==> config.mk <==
export PLATFORM = asap7
export DESIGN_NAME = uart_rx_frame
export DESIGN_NICKNAME = d
export VERILOG_FILES = /design/src/rtl/uart_rx_frame.sv
export SDC_FILE = /design/constraint.sdc
export NUM_CORES = 1
export LEC_CHECK = 0
export BUFFER_PORTS_ARGS = -buffer_cell BUFx4_ASAP7_75t_R
export CAP_MARGIN = 20
export CORE_ASPECT_RATIO = 0.6
export CORE_UTILIZATION = 60
export CORNER = BC
export DETAILED_ROUTE_END_ITERATION = 8
export PLACE_DENSITY = 0.81
export SYNTH_ARGS = -nofsm -noshare
export SYNTH_HDL_FRONTEND = slang
export SYNTH_SLANG_ARGS = --single-unit
==> constraint.sdc <==
# times in ps, capacitances in fF
create_clock -name clk -period 240 [get_ports clk]
set_input_delay 0 -clock clk [delete_from_list [all_inputs] [get_ports clk]]
set_output_delay 0 -clock clk [all_outputs]
set_load 1 [all_outputs]
==> src/rtl/uart_rx_frame.sv <==
// uart_rx_frame: parametrised UART receiver with 3-sample mid-bit majority vote and single-entry holding register
//   clk        system clock
//   rst_n      asynchronous active-low reset
//   rx_in      serial line, idle high, asynchronous to clk
//   rx_data    received character, stable while rx_valid
//   rx_valid   character available
//   rx_ready   consumer accepts; transfer on rx_valid && rx_ready
//   parity_err parity mismatch for the held character
//   frame_err  a stop bit sampled low for the held character
//   overrun    one-cycle pulse when a frame completes while the holding register is full
//   busy       receiver FSM not idle
module uart_rx_frame #(
  parameter int CLKS_PER_BIT = 1736,
  parameter int DATA_BITS    = 8,
  parameter int PARITY       = 0,
  parameter int STOP_BITS    = 1,
  parameter int SYNC_STAGES  = 2
) (
  input  logic                 clk,
  input  logic                 rst_n,
  input  logic                 rx_in,
  output logic [DATA_BITS-1:0] rx_data,
  output logic                 rx_valid,
  input  logic                 rx_ready,
  output logic                 parity_err,
  output logic                 frame_err,
  output logic                 overrun,
  output logic                 busy
);
  localparam int MID = CLKS_PER_BIT / 2;
  localparam int CW  = $clog2(CLKS_PER_BIT);
  typedef enum logic [2:0] {IDLE, START, DATA, PAR, STOP, WAIT_HIGH} state_t;
  state_t               state_q, state_d;
  logic [SYNC_STAGES-1:0] sync_q;
  logic                 rxs, prev_q;
  logic [1:0]           hist_q;
  logic [CW-1:0]        cnt_q, cnt_d;
  logic [3:0]           idx_q, idx_d;
  logic [DATA_BITS-1:0] shift_q, shift_d;
  logic                 perr_q, perr_d, ferr_q, ferr_d;
  logic [DATA_BITS-1:0] rx_data_q, rx_data_d;
  logic                 rx_valid_q, rx_valid_d;
  logic                 parity_err_q, parity_err_d;
  logic                 frame_err_q, frame_err_d;
  logic                 overrun_q, overrun_d;
  logic                 sample, bit_end, maj, done, load;
  assign rxs = sync_q[SYNC_STAGES-1];
  // hist_q holds rxs from the two previous cycles, so at cnt = MID+1 it carries the MID-1 and MID samples
  assign maj     = (hist_q[1] & hist_q[0]) | (hist_q[1] & rxs) | (hist_q[0] & rxs);
  assign sample  = cnt_q == CW'(MID + 1);
  assign bit_end = cnt_q == CW'(CLKS_PER_BIT - 1);
  // the frame completes at the last stop bit's sample point, without waiting for the end of that bit
  assign done    = state_q == STOP && sample && idx_q == 4'(STOP_BITS - 1);
  assign load    = done && (!rx_valid_q || rx_ready);
  always_comb begin
    state_d = state_q;
    idx_d   = idx_q;
    shift_d = shift_q;
    perr_d  = perr_q;
    ferr_d  = ferr_q;
    cnt_d   = (state_q == IDLE || state_q == WAIT_HIGH || bit_end) ? '0 : cnt_q + 1'b1;
    case (state_q)
      IDLE: if (prev_q && !rxs) begin
        state_d = START;
        idx_d   = '0;
        perr_d  = 1'b0;
        ferr_d  = 1'b0;
      end
      START: begin
        if (sample && maj) state_d = IDLE;
        else if (bit_end) state_d = DATA;
      end
      DATA: begin
        if (sample) shift_d = {maj, shift_q[DATA_BITS-1:1]};
        if (bit_end) begin
          idx_d = idx_q + 4'd1;
          if (idx_q == 4'(DATA_BITS - 1)) begin
            idx_d   = '0;
            state_d = PARITY != 0 ? PAR : STOP;
          end
        end
      end
      PAR: begin
        // odd parity wants XOR(data, p) = 1, even wants 0
        if (sample) perr_d = ^shift_q ^ maj ^ 1'(PARITY == 1);
        if (bit_end) state_d = STOP;
      end
      STOP: begin
        if (sample && !maj) ferr_d = 1'b1;
        if (done) state_d = maj ? IDLE : WAIT_HIGH;
        else if (bit_end) idx_d = idx_q + 4'd1;
      end
      WAIT_HIGH: if (rxs) state_d = IDLE;
      default: state_d = IDLE;
    endcase
  end
  always_comb begin
    rx_data_d    = load ? shift_q : rx_data_q;
    parity_err_d = load ? perr_d : parity_err_q;
    frame_err_d  = load ? ferr_d : frame_err_q;
    rx_valid_d   = load || (rx_valid_q && !rx_ready);
    overrun_d    = done && rx_valid_q && !rx_ready;
  end
  always_ff @(posedge clk or negedge rst_n) begin
    if (!rst_n) begin
      sync_q       <= '1;
      prev_q       <= 1'b1;
      hist_q       <= 2'b11;
      state_q      <= IDLE;
      cnt_q        <= '0;
      idx_q        <= '0;
      shift_q      <= '0;
      perr_q       <= 1'b0;
      ferr_q       <= 1'b0;
      rx_data_q    <= '0;
      rx_valid_q   <= 1'b0;
      parity_err_q <= 1'b0;
      frame_err_q  <= 1'b0;
      overrun_q    <= 1'b0;
    end else begin
      sync_q       <= {sync_q[SYNC_STAGES-2:0], rx_in};
      prev_q       <= rxs;
      hist_q       <= {hist_q[0], rxs};
      state_q      <= state_d;
      cnt_q        <= cnt_d;
      idx_q        <= idx_d;
      shift_q      <= shift_d;
      perr_q       <= perr_d;
      ferr_q       <= ferr_d;
      rx_data_q    <= rx_data_d;
      rx_valid_q   <= rx_valid_d;
      parity_err_q <= parity_err_d;
      frame_err_q  <= frame_err_d;
      overrun_q    <= overrun_d;
    end
  end
  assign rx_data    = rx_data_q;
  assign rx_valid   = rx_valid_q;
  assign parity_err = parity_err_q;
  assign frame_err  = frame_err_q;
  assign overrun    = overrun_q;
  assign busy       = state_q != IDLE;
endmodule

==> results.py <==
metrics = {
    "outcome": {
        "status": "finished, final reports clean",
    },
    "sta": {
        "period_needed_ps": 221,
        "tns_ps": 0,
        "hold_viol": 0,
        "final-setup-viol-count": 0,
        "period_share_pct": 92.2,
        "fin_hold_ws_ps": 4.02,
        "rsz0062_at_grt": "false",
        "fin_worst_skew_ps": 3.84,
        "clock.fmax_mhz": 4520,
        "worst_pin_slew_ps": 147,
        "slew_violations": 0,
        "slew_headroom_pct": 53.9,
    },
    "power": {
        "power_density_nw_per_um2": 18900,
        "ir_drop_mv": 7.29,
        "p_leak_nw": 20.4,
        "power.total_w": 0.000769,
    },
    "critical_path": {
        "cp_max_fo": 5,
        "critical_path_class": "flip-flop to flip-flop",
        "reg2reg_from": "cnt_q[1]",
        "crit_start": "cnt_q[1]",
        "cp-start-kind": "flip-flop",
        "crit_required_ps": 271,
        "critPathCaptureType": "flip-flop",
        "arrival_ps": 252,
    },
    "global_route": {
        "grt_max_degree": 45,
        "grtUsageTotal_pct": 7.71,
        "grt_pass1_wl_um": 907,
        "grt_overflow": 0,
        "grt_pass1_vias": 1965,
    },
    "layout": {
        "mostFrequentLayoutCells": "44 x DFFASRHQNx1, 44 x TIEHIx1, 33 x INVx1, 22 x NAND2x1, 19 x AND3x1",
        "fin_util_pct": 73.2,
        "drive_gt1_share_pct": 30.7,
        "fillers": 270,
        "fin_nets": 317,
        "fin_cells": 355,
        "areaGrowthSynthToFinish_pct": 17.4,
        "diodes": 0,
    },
    "synth": {
        "yosysSeqAreaShare_pct": 48.2,
        "syn_inst": 237,
        "syn_avg_cell_area_um2": 0.146,
        "ys_types": 33,
        "yosysTopAreaCell": "DFFASRHQNx1",
        "netlist.area_leader.share_pct": 48.2,
        "synth_area_um2": 34.6,
        "netlist_top_cells_area": "DFFASRHQNx1 48%, NAND2x1 5.6%, AND3x1 4.8%",
        "ys_async_sr_fraction_pct": 100,
        "ys.flop_type": "DFFASRHQNx1",
        "ys.warnings.count": 1,
        "synth-seq-cells": 44,
    },
    "floorplanning": {
        "die_w_um": 11.8,
        "die-area_um2": 93.0,
        "fp.coreArea_um2": 55.4,
        "core.rowCount": 21,
        "ios": 17,
        "start_util_pct": 62.4,
        "die_h_um": 7.88,
    },
    "drt": {
        "postRouteAntennaNets": 0,
        "vias": 2263,
        "drtPass1Iterations": 4,
        "vias_per_cell": 6.37,
        "drcViolationCount": 0,
        "totalWireLength_um": 548,
        "wire_per_inst_um": 1.54,
        "drtIter0Drc": 37,
    },
    "cts": {
        "h-tree-depth": 2,
        "cts.path.max_buffers": 2,
        "numCtsBuffers": 5,
        "clock_latency_ps": 40,
        "cts.sink_count": 44,
        "cts_setup_buffers": 0,
        "cts-root-buf": "BUFx2",
        "cts_tree": "built",
        "path_clk_slew_ps": 29,
    },
    "worst_hold_path": {
        "min_from": "rx_ready",
        "min_path_type": "input pin to flip-flop",
    },
    "place": {
        "portBuffers": 16,
        "dp.cells": 339,
        "finalWeightedCongestion": 0.565,
        "dp_hpwl_um": 425,
    },
    "run": {
        "maxCapViolations": 0,
    },
}
## worst max-delay path, stage by stage, from the launching register on
cell and delay, ps:
DFFASRHQNx1 58, OR4x2 40, OR2x6 22, OR4x2 36, OR3x2 28, XNOR2x1 10
AND2x4 15
## cell usage after synthesis (2+ instances only)
cell type     n
OR3x1         7
BUFx2         5
NAND2x1      22
OA21x2       14
XOR2x2        2
XNOR2x2      10
OA211x2       2
OR2x2         6
OR4x2         2
DFFASRHQNx1  44
OAI21x1       5
AND4x1        3
AND2x2       13
INVx1        33
AO21x1       12
AOI21x1      11
NOR2x1        6
OR3x4         2
AND3x1       19
OR4x1         3
AOI211x1      2
OR5x1         3
## area by class of cell
cell class,count,area (um^2),share of cell area (%)
multi-input combinational,152,15.8,39.0
clock inverter,2,0.146,0.359
tie,44,1.92,4.74
inverter,33,1.44,3.56
timing repair buffer,33,2.99,7.36
sequential,44,16.7,41.1
tap,42,1.22,3.02
clock buffer,5,0.365,0.898
## registers in the layout, summed over array words and instances, names as in the netlist, 2 cells and up
name / cells
cnt_q: 11
rx_data: 8
sync_q: 2
shift_q: 8
idx_q: 4
hist_q: 2
state_q: 3
## metal layers
layer | wire, um | track usage [%] | vias to the layer above | part of all wire [%]
M7 | 0 | 0 | - | 0
M6 | 0 | 0 | 0 | 0
M5 | 12 | 1.81 | 0 | 2.2
M4 | 74 | 2.85 | 14 | 14
M3 | 225 | 12.2 | 152 | 41
M2 | 235 | 21.6 | 1213 | 43
M1 | - | - | 884 | -
## power breakdown
part           total (W)  internal [W]  switching, W
registers       0.000267      0.000230     0.0000363
logic           0.000382      0.000186      0.000196
clock network   0.000120     0.0000332     0.0000872
## logic make-up (layout without fill, tap and decap cells)
family | after synthesis | in the layout | synth area share, %
xor+xnor | 13 | 13 | 6.07
flops | 44 | 44 | 48.2
compound gates | 48 | 48 | 15.0
other cells | 1 | 44 | 0.126
buf+inv | 40 | 73 | 5.90
simple gates | 90 | 90 | 24.3
fa+ha+maj | 1 | 1 | 0.379
## metrics by stage
stage / area (um^2) / worst slack, ps
floorplan: 36.5 / 24.0
global placement: 39.4 / 23.5
detailed placement: 39.4 / 21.2
CTS: 40.6 / 19.5
global route: 40.6 / 13.4
finish: 40.6 / 18.6
## worst paths after layout
kind / depth (start not counted) / slack [ps] / end
max: 6 / 19 / cnt_q[10]
min: 5 / 4 / rx_valid
max reg2reg: 6 / 19 / cnt_q[10]
min reg2reg: 1 / 32 / sync_q[1]
max in group asynchronous: 3 / 176 / hist_q[1]
min in group asynchronous: 3 / 8 / idx_q[0]
## timing repair
item	4_1_cts	5_1_grt
hold endpoints to repair	47	0
setup endpoints to repair	0	0
hold buffers	9	0
gates resized for setup	0	0
Note: power is estimated with default switching activity, not from simulation.
